**config.mk**
```make
export PLATFORM = asap7
export DESIGN_NAME = fetch_unit
export DESIGN_NICKNAME = d
export VERILOG_FILES = /design/src/rtl/fetch_unit.sv
export SDC_FILE = /design/constraint.sdc
export NUM_CORES = 1
export LEC_CHECK = 0
export ABC_AREA = 1
export BUFFER_PORTS_ARGS = -buffer_cell BUFx2_ASAP7_75t_R
export CAP_MARGIN = 10
export CORE_UTILIZATION = 35
export CORNER = WC
export CTS_CLUSTER_DIAMETER = 10
export DETAILED_ROUTE_END_ITERATION = 6
export GPL_TIMING_DRIVEN = 0
export HOLD_SLACK_MARGIN = 12.0
export PLACE_DENSITY_LB_ADDON = 0.05
export SLEW_MARGIN = 20
export SYNTH_ARGS = -nofsm -noshare
export SYNTH_HDL_FRONTEND = slang
export SYNTH_SLANG_ARGS = --single-unit
```
**constraint.sdc**
```tcl
# times in ps, capacitances in fF
create_clock -name clk -period 430 [get_ports clk]
set_input_delay 0 -clock clk [delete_from_list [all_inputs] [get_ports clk]]
set_output_delay 0 -clock clk [all_outputs]
set_load 2 [all_outputs]
```
**src/rtl/fetch_unit.sv**
```systemverilog
// fetch_unit: instruction fetch stage. Holds the PC and issues one
// instruction-memory request at a time. It captures the returned word and
// hands it to decode over a valid/ready handshake. A redirect from a taken
// jump/branch takes priority over everything except reset.
//
// state | meaning
// ------+-----------------------------------------------------------
// IDLE  | no request; one bubble after reset or redirect
// FETCH | imem_req high at pc, waiting for imem_valid
// HOLD  | instruction captured, waiting for inst_ready
module fetch_unit #(
    parameter int                DATA_W   = 16,
    parameter int                ADDR_W   = 16,
    parameter logic [ADDR_W-1:0] RESET_PC = '0,
    parameter int                TIMEOUT  = 15
) (
    input  logic              clk,
    input  logic              reset,
    output logic              imem_req,
    output logic [ADDR_W-1:0] imem_addr,
    input  logic              imem_valid,
    input  logic [DATA_W-1:0] imem_rdata,
    output logic              inst_valid,
    input  logic              inst_ready,
    output logic [DATA_W-1:0] inst,
    output logic [3:0]        op,
    output logic [ADDR_W-1:0] pc_out,
    output logic [ADDR_W-1:0] pc_next,
    input  logic              redirect,
    input  logic [ADDR_W-1:0] redirect_pc,
    output logic [15:0]       fetch_count,
    output logic              fetch_err
);

    localparam logic [1:0] S_IDLE  = 2'd0;
    localparam logic [1:0] S_FETCH = 2'd1;
    localparam logic [1:0] S_HOLD  = 2'd2;

    logic [1:0]        state;
    logic [ADDR_W-1:0] pc;
    logic [7:0]        wait_cnt;
    logic [8:0]        wait_inc;

    assign wait_inc = {1'b0, wait_cnt} + 9'd1;

    // The PC only advances on an accepted handshake, so it is the address
    // of both the outstanding request and the held instruction.
    assign imem_req  = (state == S_FETCH);
    assign imem_addr = pc;
    assign pc_out    = pc;
    assign pc_next   = pc + ADDR_W'(1);
    assign op        = inst_valid ? inst[DATA_W-1 -: 4] : 4'h0;

    // FSM, PC, captured instruction and accept counter
    always_ff @(posedge clk) begin
        if (reset) begin
            state       <= S_IDLE;
            pc          <= RESET_PC;
            inst        <= '0;
            inst_valid  <= 1'b0;
            fetch_count <= '0;
        end else if (redirect) begin
            // Any response arriving now is dropped and any handshake is ignored.
            state      <= S_IDLE;
            pc         <= redirect_pc;
            inst_valid <= 1'b0;
        end else begin
            case (state)
                S_IDLE: state <= S_FETCH;
                S_FETCH: begin
                    if (imem_valid) begin
                        inst       <= imem_rdata;
                        inst_valid <= 1'b1;
                        state      <= S_HOLD;
                    end
                end
                S_HOLD: begin
                    if (inst_ready) begin
                        inst_valid  <= 1'b0;
                        pc          <= pc + ADDR_W'(1);
                        fetch_count <= fetch_count + 16'd1;
                        state       <= S_FETCH;
                    end
                end
                default: state <= S_IDLE;
            endcase
        end
    end

    // Memory wait counter and sticky timeout flag
    always_ff @(posedge clk) begin
        if (reset) begin
            wait_cnt  <= '0;
            fetch_err <= 1'b0;
        end else if (redirect) begin
            wait_cnt <= '0;
        end else if (state == S_FETCH) begin
            if (imem_valid) begin
                wait_cnt <= '0;
            end else begin
                if (wait_cnt != 8'hFF) begin
                    wait_cnt <= wait_inc[7:0];
                end
                if (wait_inc >= 9'(TIMEOUT)) begin
                    fetch_err <= 1'b1;
                end
            end
        end
    end

endmodule

```
After elaboration in Yosys (flattened, before gate mapping)

Cells that the tools add are included.

Bits in registers: 60
Input bits: 37
Output and inout bits: 87
Word-level logic and storage cells: 43

$add $sub $neg: 3
Magnitude comparators: 1
Equal/unequal tests: 5
Mux-type cells: 12
Bitwise logic cells: 2
Reductions and logical operators: 13

Operators by type and width:

| kind                                                                     | number |
|---|---|
| 16-bit two-way mux                                                       | 3 |
| 16-bit by 1-bit adder with 16-bit output (second input constant)         | 2 |
| 8-bit two-way mux                                                        | 2 |
| 8-bit by 1-bit adder with 9-bit output (second input constant)           | 1 |
| 9-bit by 4-bit >= comparator with 1-bit output (second input constant)   | 1 |
| 3-bit AND reduction                                                      | 3 |
| 8-bit inequality test (second input constant)                            | 1 |
| 2-bit nonzero test                                                       | 4 |
| 2-bit one-hot mux with 3 select lines                                    | 1 |
| 2-bit AND reduction                                                      | 3 |
| 2-bit two-way mux                                                        | 2 |
| 4-bit two-way mux                                                        | 1 |
| 4-bit AND reduction                                                      | 1 |
| 2-bit by 1-bit equality test with 1-bit output (second input constant)   | 1 |
| 2-bit equality test (second input constant)                              | 1 |
| 2-bit zero test                                                          | 1 |
| 1-bit two-way mux                                                        | 2 |
| 2-bit by 1-bit inequality test with 1-bit output (second input constant) | 1 |
| 2-bit inequality test (second input constant)                            | 1 |
| 1-bit NOT                                                                | 2 |
| 1-bit one-hot mux with 2 select lines                                    | 1 |
| 2-bit OR reduction                                                       | 1 |

Logic depth before layout (Yosys ltp)

Gate-level depths: netlist (run 1).

Depth after elaboration: 4
Gate-level depth with buffers: 8
Gate-level depth less buffers: 7

Least setup slack after synthesis (run 1)

Ideal clock, no wire load.

Kind: reg2reg
From: register pc[0] (netlist: imem_addr[0])
To: register pc[8] (netlist: imem_addr[8])
Setup time: 29.9 ps
Arrival: 357.3 ps
Required time: 400.1 ps
Slack: 42.8 ps
Cell stages (with the launch flop): 8
Path buffers: 0
Clock period less this slack: 387.2 ps
Cell sequence: DFFHQNx1 -> NOR2x2 -> NAND2x2 -> NOR2x2 -> AND2x2 -> XOR2x2 -> NAND2x1 -> AOI21x1

Word-level cells in the longest chain between the ends: 4

RTL lines:

| item                                     | line | source |
|---|---|---|
| start: declaration                       | 40   | `logic [ADDR_W-1:0] pc;` |
| start signal: assignment                 | 65   | `pc <= redirect_pc;` |
| start signal: assignment                 | 80   | `pc <= pc + ADDR_W'(1);` |
| 16-bit by 1-bit adder with 16-bit output | -    |  |
| via pc_next[8]                           | 28   | `output logic [ADDR_W-1:0] pc_next,` |
| 16-bit two-way mux                       | 78   | `if (inst_ready) begin` |
| 16-bit two-way mux                       | 68   | `case (state)` |
| 16-bit two-way mux                       | 62   | `end else if (redirect) begin` |

The timed path passes the listed nets, and every way through them passes these cells. The select of a mux whose other input is x is not followed.
A chain may end at the register's enable or synchronous reset.

Final worst setup path (run 1)

From: register pc[3] (netlist: imem_addr[3])
To: output pc_next[11]

Word-level cells in the longest chain between the ends: 1

RTL lines:

| item                                     | line | source |
|---|---|---|
| 16-bit by 1-bit adder with 16-bit output | 51   | `assign pc_next = pc + ADDR_W'(1);` |
| end: declaration                         | 28   |  |

Every way passes these cells.

==> metrics.txt, run 1 <==
reg-to-reg startpoint imem_addr[3]; critical path class flip-flop to output pin; H-tree depth 3; outcome finished, final reports clean; grt total ovfl 0; most frequent cell after synthesis INVx1; compound-gate portion of the synthesized area 23.1%; Post-synth ARST share 0%; largest net degree at the start of global routing 11; root buf cell BUFx4; P&R area growth vs syn 39.9%; Syn Area/Cell 0.118 sq um; buffers added on ports 121; DIE AREA ~210 sq um; Worst Hold Path EP wait_cnt[0]; fill count between 800 and 900; Worst Path Arrival 422 ps; largest family of logic cells by synthesized area simple AND/OR/NAND/NOR gates; Chip Height 14.5 um; CTS tree built; CTS clk-pin slew, worst paths 31 ps; Avg WL per Cell 1.62 um; Worst-Skew Late Latency 90 ps; Nets around 740; worst endpoint required time 430 ps; post-synthesis adder-cell area fraction 0%; Placed Area between 60 and 70 sq um; drt drc 0; global-route wire length before repair approximately 2100 um; Total GRT Usage 7.90%; Reg2Reg Capture Point imem_addr[15]; final setup vio count 0; ANT cells 0; cell row count 46; syn nets between 500 and 600; Leak 1.10 uW; vias post-DR 4,619; Main synth FF type DFFHQNx1; Via density 5.76; Fmax ~2.4 GHz; Finished Cell Area around 77 sq um; Post-Syn Instances 465; Die Width ~15 um; Yosys reg bits 60; CP Capture Type output pin; hold path depth 5; max_cap viols 0; DR iter-0 viols 51; post-synthesis simple-gate area fraction 28.1%; Worst Setup Start Kind flip-flop; hold path start redirect; DR pass1 iterations 3; number of routed nets with antenna violations 0; worst r2r path cells 10; maximum vdd ir drop 1.18 mV; post-layout util 49.7%; R2R Setup Slk 21 ps; Hold Path Class input port to flip-flop; Worst slew margin 61.0%; RSZ-0062 raised after global routing yes; Tcrit/Tclk final 98.2%; dpl hpwl 970 um; vias in the first global route about 4,700; synth unique cells 33; final WL 1300 um; initial core utilization a little over a third; Longest Clk Path Bufs 2; Final Skew 6.30 ps; sequential area share after synthesis 31.8%; CP Max Fanout 5; post-synth top area cell DFFHQNx1; Placer Congestion 0.548; Synth top area share 31.8%; Hold Fails Final Rpt 0; synth top area cells DFFHQNx1 (32%), NAND2x1 (6.8%), AOI21x1 (6.6%); pwr/cell area about 3800 nW/um^2; top cells by count, synth INVx1 (67), DFFHQNx1 (60), BUFx2 (46), NAND2x1 (43), NOR2x1 (34); CTS Buf Count 9; worst setup margin 7.84 ps; ratio of cells with drive above 1 in the final layout 55.8%; Ports 124; xor-xnor portion of the synthesized cell area 3.21%; worst slew pin tran 125 ps; core box area 155 sq um; pre-CTS setup slack between 30 and 40 ps; synthesized area 55.0 sq um; synth warn 1; min Tclk post-route 422 ps; max-slew violation count 0; CTS sink count 60
==> cells in the final DEF, fill, tap and decap left out, types with 3 or more instances in the layout <==
master    instances
AND2x2           21
AND3x1           24
AND4x1            3
AO21x1           15
AO22x1            9
AOI21x1          31
AOI22x1           7
BUFx2           268
BUFx3             9
BUFx4             9
BUFx4f            4
BUFx6f            8
DFFHQNx1         60
INVx1            66
INVx2             7
NAND2x1          40
NAND2x2           5
NAND3x1           7
NAND3x2           3
NOR2x1           34
NOR2x2            4
OA211x2          16
OA21x2           21
OAI21x1          12
OR3x1             3
XOR2x2           11
==> state kept, by name, summed over array words and instances (netlist names) <==
name         flops
fetch_count     16
imem_addr       16
inst            16
wait_cnt         8
state            2
fetch_err        1
inst_valid       1
==> layer usage <==
metal	part of all wire (%)	vias up	global-route usage, %	routed length (um)
M7	0	-	0	0
M6	0	0	0	0
M5	4.5	0	3.33	59
M4	9.2	70	3.51	120
M3	47	232	15.3	612
M2	39	2378	16.5	511
M1	-	1939	-	-
==> through the flow <==
step	power, uW	hold WS, ps	TNS, ps	std cells
floorplan	171	10.3	0	465
global placement	187	38.5	0	678
detailed placement	187	39.8	0	678
CTS	296	12.2	-5.86	797
global route	305	12.7	-57.1	802
finish	294	14.9	0	802
==> how the worst max path moves through the flow <==
| stage | startpoint | endpoint | cells past startpoint |
|---|---|---|---|
| floorplan | imem_addr[0] | imem_addr[8] | 7 |
| global placement | imem_addr[0] | imem_addr[8] | 7 |
| detailed placement | imem_addr[0] | imem_addr[8] | 7 |
| CTS | imem_addr[0] | pc_next[11] | 6 |
| global route | imem_addr[0] | pc_next[11] | 6 |
| finish | imem_addr[3] | pc_next[11] | 6 |
==> layout make-up <==
class	count	area (sq um)	area share, %
well taps	92	2.68	3.49
multi-input cells	276	30.2	39.2
repair buffers	229	17.3	22.5
inverters	75	3.50	4.55
clock buffers	16	1.69	2.20
flip-flops and latches	60	17.5	22.7
plain buffers	54	4.08	5.31
==> worst max-delay path, stage by stage, from the launching register on <==
cell      delay [ps]
DFFHQNx1          95
NOR2x2            33
BUFx6f            33
NAND3x2           31
NOR3x2            46
XOR2x2            65
BUFx6f            26
==> what timing repair did <==
action,4_1_cts,5_1_grt
setup buffers,19,5
cloned,0,0
gates resized for setup,12,9
pin swaps,11,12
hold buffers,84,0
endpoints found under the hold margin,48,0
setup endpoints to repair,10,7
==> kinds of logic after synthesis <==
group,Yosys count
AND/OR/NAND/NOR,153
buffers and inverters,129
AO/OA/AOI/OAI,112
flip-flops,60
XOR/XNOR,11
==> where the power goes <==
part	total (uW)	internal [uW]	switching, uW
logic	58.6	31.2	26.5
registers	137	134	2.71
clock network	98.3	52.0	46.2
No activity file was read; power rests on OpenSTA's default activity.
==> run 2, diff against run 1 <==
--- a/config.mk
+++ b/config.mk
@@ -8,6 +8,7 @@
 export ABC_AREA = 1
 export BUFFER_PORTS_ARGS = -buffer_cell BUFx2_ASAP7_75t_R
 export CAP_MARGIN = 10
+export CORE_ASPECT_RATIO = 0.5
 export CORE_UTILIZATION = 35
 export CORNER = WC
 export CTS_CLUSTER_DIAMETER = 10
==> run 2 against run 1 <==
  * Maximum frequency shrank 0.27%
  * Critical path depth grew 1
  * Power grew 4.1%
  * Critical endpoint is now pc_next[15]
==> metrics.txt, run 2 (same netlist as run 1, synthesis figures left out) <==
outcome finished, final reports clean; fill count 893 (-0.67%); DIE AREA 214 sq um (+1.4%); Ports 124 (unchanged); worst slew pin tran 122 ps (-2.43 ps); Gate power share 19.3% (-0.7 points); R2R Setup Slk 14 ps (-7 ps); register area 17.5 sq um (unchanged); CTS tree built; cell row count 32 (-30%); global-route wire length before repair 2040 um (-4.5%); vias in the first global route 4,362 (-7.3%); Final Skew 5.91 ps (-0.381 ps); Chip Height 10.9 um (-25%); DRT M2 WL 563 um (+10%); switching power 85.7 uW (+14%); Nets 748 (+0.81%); Total GRT Usage 7.30% (-0.59 points); min Tclk post-route 423 ps (+1.16 ps); Finished Cell Area 76.8 sq um (-0.15%); Tcrit/Tclk final 98.4% (+0.27 points); Die Width 19.7 um (+36%); core box area 153 sq um (-1.5%); ANT cells 0 (unchanged); DR iter-0 viols 58 (+14%); maximum vdd ir drop 1.57 mV (+32%); Placer Congestion 0.561 (+2.4%); dpl hpwl 922 um (-5.0%); final WL 1280 um (-1.6%); Hold Path Class input port to flip-flop; drt drc 0 (unchanged); slowest CP cell DFFHQNx1; Final Power 306 uW (+4.1%); P&R area growth vs syn 39.7%; DR pass1 iterations 2 (-1); RSZ-0062 raised after global routing yes; max_cap viols 0 (unchanged); critical path class flip-flop to output pin; pre-CTS setup slack 40.3 ps (+2.47 ps); CP Max Fanout 5 (unchanged); commonest non-fill, non-tap cell in the layout BUFx2; clock share of power 36.1% (+2.6 points); Worst slew margin 61.8% (+0.76 points); top routing layer used M5; sequential power share 44.6% (-2.0 points); multi-input logic area 30.2 sq um (+0.19%); Longest Clk Path Bufs 2 (unchanged); Placed Area 65.7 sq um (-1.2%); root buf cell BUFx4; number of routed nets with antenna violations 0 (unchanged); CTS sink count 60 (unchanged); Worst-Skew Late Latency 92 ps (+2 ps); grt total ovfl 0 (unchanged); Via density 5.87 (+1.9%); Worst Path Arrival 423 ps (about the same); P_int 219 uW (+0.83%); Reg2Reg Capture Point imem_addr[11]; Fmax 2.36 GHz (-0.27%); M3 WL post-DR 564 um (-7.8%); reg-to-reg startpoint imem_addr[2]; post-layout util 50.4% (+0.69 points); initial core utilization 36.1% (+0.55 points); worst setup margin 6.68 ps (-1.16 ps); commonest non-fill, non-tap cells in the layout BUFx2 (271), INVx1 (66), DFFHQNx1 (60); worst r2r path cells 9 (-1); CTS clk-pin slew, worst paths 34 ps (+4 ps); pwr/cell area 3980 nW/um^2 (+4.2%); H-tree depth 3 (unchanged); vias post-DR 4,579 (-0.87%); buffers added on ports 121 (unchanged); Worst Hold Path EP inst_valid; Crit path largest cell delay 100 ps (+5 ps); Hold Slack 16.4 ps (+1.45 ps); Crit path max-delay family simple AND/OR/NAND/NOR gates; cell repeated most along the worst path BUFx6f; Worst Setup Start Kind flip-flop; crit path cell chain NOR2x2 > BUFx6f > NAND3x2 > NOR3x2 > AOI21x1 > OR2x2 > BUFx6f; final setup vio count 0 (unchanged); hold path depth 4 (-1); worst path bufs/invs 2 (unchanged); WL M4 102 um (-15%); ratio of cells with drive above 1 in the final layout 56.1% (+0.37 points); Avg WL per Cell 1.64 um (+1.2%); hold path start imem_valid; largest net degree at the start of global routing 13 (+2); switching part of the total 28.0% (+2.3 points); Hold Fails Final Rpt 0 (unchanged); CP Capture Type output pin; max-slew violation count 0 (unchanged); worst endpoint required time 430 ps (about the same); CTS Buf Count 9 (unchanged); Leak 1.11 uW (+1.5%)
[run 2: changes by cell type in the layout (fill, tap and decap cells not counted), moves of 2 or more]
cell,delta
INVx3,+3
INVx5,+2
BUFx2,+3
BUFx4f,-3
[run 2: worst max path at each step]
stage / end / startpoint / cells after the start / slack, ps
2_1_floorplan: imem_addr[8] / imem_addr[0] / 7 / 43
3_3_place_gp: inst[1] / state[0] / 7 / 40
3_5_place_dp: wait_cnt[3] / wait_cnt[0] / 7 / 40
4_1_cts: pc_next[15] / imem_addr[12] / 7 / -2
5_1_grt: pc_next[15] / imem_addr[0] / 7 / -12
6_report: pc_next[15] / imem_addr[2] / 7 / 7
[run 2: layout make-up]
| class | instances | share of cell area, % |
|---|---|---|
| Sequential cell | 60 | 22.8 |
| Inverter | 75 | 4.55 |
| Clock buffer | 10 | 1.77 |
| Buffer | 54 | 5.31 |
| Timing Repair Buffer | 235 | 23.1 |
| Multi-Input combinational cell | 276 | 39.4 |
| Clock inverter | 6 | 0.702 |
| Tap cell | 64 | 2.43 |
[run 2: metrics by stage]
stage	instances	TNS, ps
2_1_floorplan	465	0
3_3_place_gp	650	0
3_5_place_dp	650	0
4_1_cts	773	-2.45
5_1_grt	780	-42.0
6_report	780	0
[run 2: layer usage]
metal	GRT usage [%]	up-vias
M7	0	-
M6	0	0
M5	2.33	0
M4	3.36	75
M3	13.3	191
M2	16.8	2362
M1	-	1951
[run 2: power groups by stage]
stage	clock network (uW)	logic (uW)	registers (uW)
3_3_place_gp	0	45.2	142
3_5_place_dp	0	45.1	142
5_1_grt	117	62.0	136
6_report	110	58.9	136
2_1_floorplan	0	29.6	142
4_1_cts	113	57.6	136
[run 2: tightest hold or removal path, cell delays in order]
cell    delay, ps
BUFx2          23
BUFx2          31
AND3x1         36
OA21x2         40
[run 2: what timing repair did]
action,in CTS,in global routing
pin swaps,10,12
gates resized for setup,6,15
setup endpoints to repair,8,7
hold endpoints to repair,48,0
setup buffers,19,7
hold buffers,88,0
==> run 3, diff against run 2 <==
--- a/config.mk
+++ b/config.mk
@@ -9,11 +9,11 @@
 export BUFFER_PORTS_ARGS = -buffer_cell BUFx2_ASAP7_75t_R
 export CAP_MARGIN = 10
 export CORE_ASPECT_RATIO = 0.5
-export CORE_UTILIZATION = 35
+export CORE_UTILIZATION = 40
 export CORNER = WC
 export CTS_CLUSTER_DIAMETER = 10
 export DETAILED_ROUTE_END_ITERATION = 6
-export GPL_TIMING_DRIVEN = 0
+export GPL_TIMING_DRIVEN = 1
 export HOLD_SLACK_MARGIN = 12.0
 export PLACE_DENSITY_LB_ADDON = 0.05
 export SLEW_MARGIN = 20
==> run 3 against run 2 <==
  * Sequential share of layout area grew 0.48 points
  * Clock skew rose by 0.19 ps
  * First-iteration DRC count rose by 22%
  * Global-route usage is 0.45 points higher
  * Maximum frequency is 0.32% higher
==> metrics.txt, run 3 (same netlist as run 1, synthesis figures left out) <==
Gate power share 17.2% (-2.1 points); global-route wire length before repair 1980 um (-2.8%); initial core utilization 41.1% (+5.0 points); CP Capture Type output pin; max_cap viols 0 (unchanged); commonest non-fill, non-tap cell in the layout BUFx2; Nets 721 (-3.6%); P&R area growth vs syn 36.8%; worst slew pin tran 209 ps (+86.8 ps); final setup vio count 0 (unchanged); dpl hpwl 868 um (-5.8%); grt total ovfl 0 (unchanged); core box area 134 sq um (-12%); cell row count 30 (-6.3%); CTS Buf Count 9 (unchanged); outcome finished, final reports clean; slowest CP cell DFFHQNx1; clock share of power 40.9% (+4.8 points); Worst-Skew Late Latency 91 ps (about the same); pwr/cell area 4330 nW/um^2 (+8.7%); worst path bufs/invs 2 (unchanged); switching power 83.3 uW (-2.7%); Worst slew margin 34.6% (-27 points); min Tclk post-route 422 ps (-1.35 ps); Die Width 18.6 um (-5.8%); DR iter-0 viols 71 (+22%); Worst Setup Start Kind flip-flop; Leak 1.09 uW (-2.4%); critical path class flip-flop to output pin; Crit path max-delay family simple AND/OR/NAND/NOR gates; number of routed nets with antenna violations 0 (unchanged); maximum vdd ir drop 2.75 mV (+75%); Crit path largest cell delay 97 ps (-2 ps); ratio of cells with drive above 1 in the final layout 54.1% (-2.0 points); root buf cell BUFx4; Via density 6.10 (+3.9%); Fmax 2.37 GHz (+0.32%); Total GRT Usage 7.76% (+0.45 points); commonest non-fill, non-tap cells in the layout BUFx2 (248), INVx1 (67), DFFHQNx1 (60); RSZ-0062 raised after global routing yes; Chip Height 10.3 um (-5.3%); cell repeated most along the worst path BUFx6f; Hold Path Class input port to flip-flop; CTS sink count 60 (unchanged); drt drc 0 (unchanged); max-slew violation count 0 (unchanged); CP Max Fanout 5 (unchanged); DR pass1 iterations 2 (unchanged); fill count 768 (-14%); Placer Congestion 0.533 (-5.1%); largest net degree at the start of global routing 18 (+5); CTS tree built; worst setup margin 8.02 ps (+1.35 ps); pre-CTS setup slack 19.2 ps (-21.2 ps); register area 17.5 sq um (unchanged); Hold Fails Final Rpt 0 (unchanged); Longest Clk Path Bufs 2 (unchanged); H-tree depth 3 (unchanged); vias post-DR 4,570 (-0.20%); CTS clk-pin slew, worst paths 33 ps (about the same); switching part of the total 25.6% (-2.4 points); post-layout util 56.2% (+5.9 points); sequential power share 41.9% (-2.7 points); Avg WL per Cell 1.60 um (-2.7%); final WL 1200 um (-6.6%); Ports 124 (unchanged); Worst Path Arrival 422 ps (about the same); DIE AREA 191 sq um (-11%); vias in the first global route 4,431 (+1.6%); ANT cells 0 (unchanged); buffers added on ports 123 (+1.7%); Final Skew 6.11 ps (+0.191 ps); multi-input logic area 30.2 sq um (-0.19%); worst endpoint required time 430 ps (about the same); P_int 241 uW (+10%); crit path cell chain NOR2x2 > BUFx6f > NAND3x2 > NOR3x2 > XOR2x2 > BUFx6f; Tcrit/Tclk final 98.1% (-0.31 points)
## run 3: per-layer routing
layer | global-route usage (%) | wire (um)
M6 | 0 | 0
M7 | 0 | 0
M5 | 2.60 | 48
M3 | 14.5 | 544
M4 | 3.69 | 103
M2 | 17.3 | 501
## run 3: worst paths after layout
kind / startpoint / to / slack, ps / cells past startpoint
hold / removal: redirect_pc[12] / imem_addr[12] / 16 / 6
setup / recovery: imem_addr[0] / pc_next[11] / 8 / 6
hold reg to reg: fetch_count[1] / fetch_count[1] / 86 / 1
setup reg to reg: state[1] / fetch_count[5] / 23 / 6
## run 3: repair_timing
action	CTS	global route
setup endpoints to repair	8	9
gates resized for setup	10	9
hold buffers	102	1
pin swaps	10	8
hold endpoints to repair	55	1
setup buffers	18	7
## run 3: power by group through the flow
stage / registers (uW) / logic (uW) / clock network [uW]
2_1_floorplan: 142 / 29.6 / 0
3_3_place_gp: 142 / 41.3 / 0
3_5_place_dp: 142 / 41.2 / 0
4_1_cts: 136 / 54.5 / 135
5_1_grt: 137 / 58.8 / 140
6_report: 136 / 55.9 / 133
## run 3: final cells by class
type	count	share of cell area (%)
inverters	75	4.63
multi-input cells	276	40.1
repair buffers	262	26.5
well taps	60	2.33
flip-flops and latches	60	23.3
clock inverters	4	0.523
clock buffers	12	2.65
## run 3: worst register-to-register path, stage delays in order, from the launching register on
cell      delay (ps)
DFFHQNx1          90
INVx1             33
AND3x1            69
AND2x4            66
AND3x2            65
OA21x2            37
AND2x2            28
## run 3: stage by stage
| step | TNS, ps | hold WS, ps | power (uW) | cell area, sq um | cells |
|---|---|---|---|---|---|
| after floorplan | 0 | 10.3 | 171 | 55.0 | 465 |
| after global placement | 0 | 40.4 | 183 | 62.6 | 605 |
| after detailed placement | 0 | 39.7 | 183 | 62.6 | 605 |
| after CTS | -1.91 | 12.1 | 326 | 74.2 | 741 |
| after global routing | -53.1 | 14.6 | 335 | 75.2 | 749 |
| final | 0 | 16.3 | 325 | 75.2 | 749 |
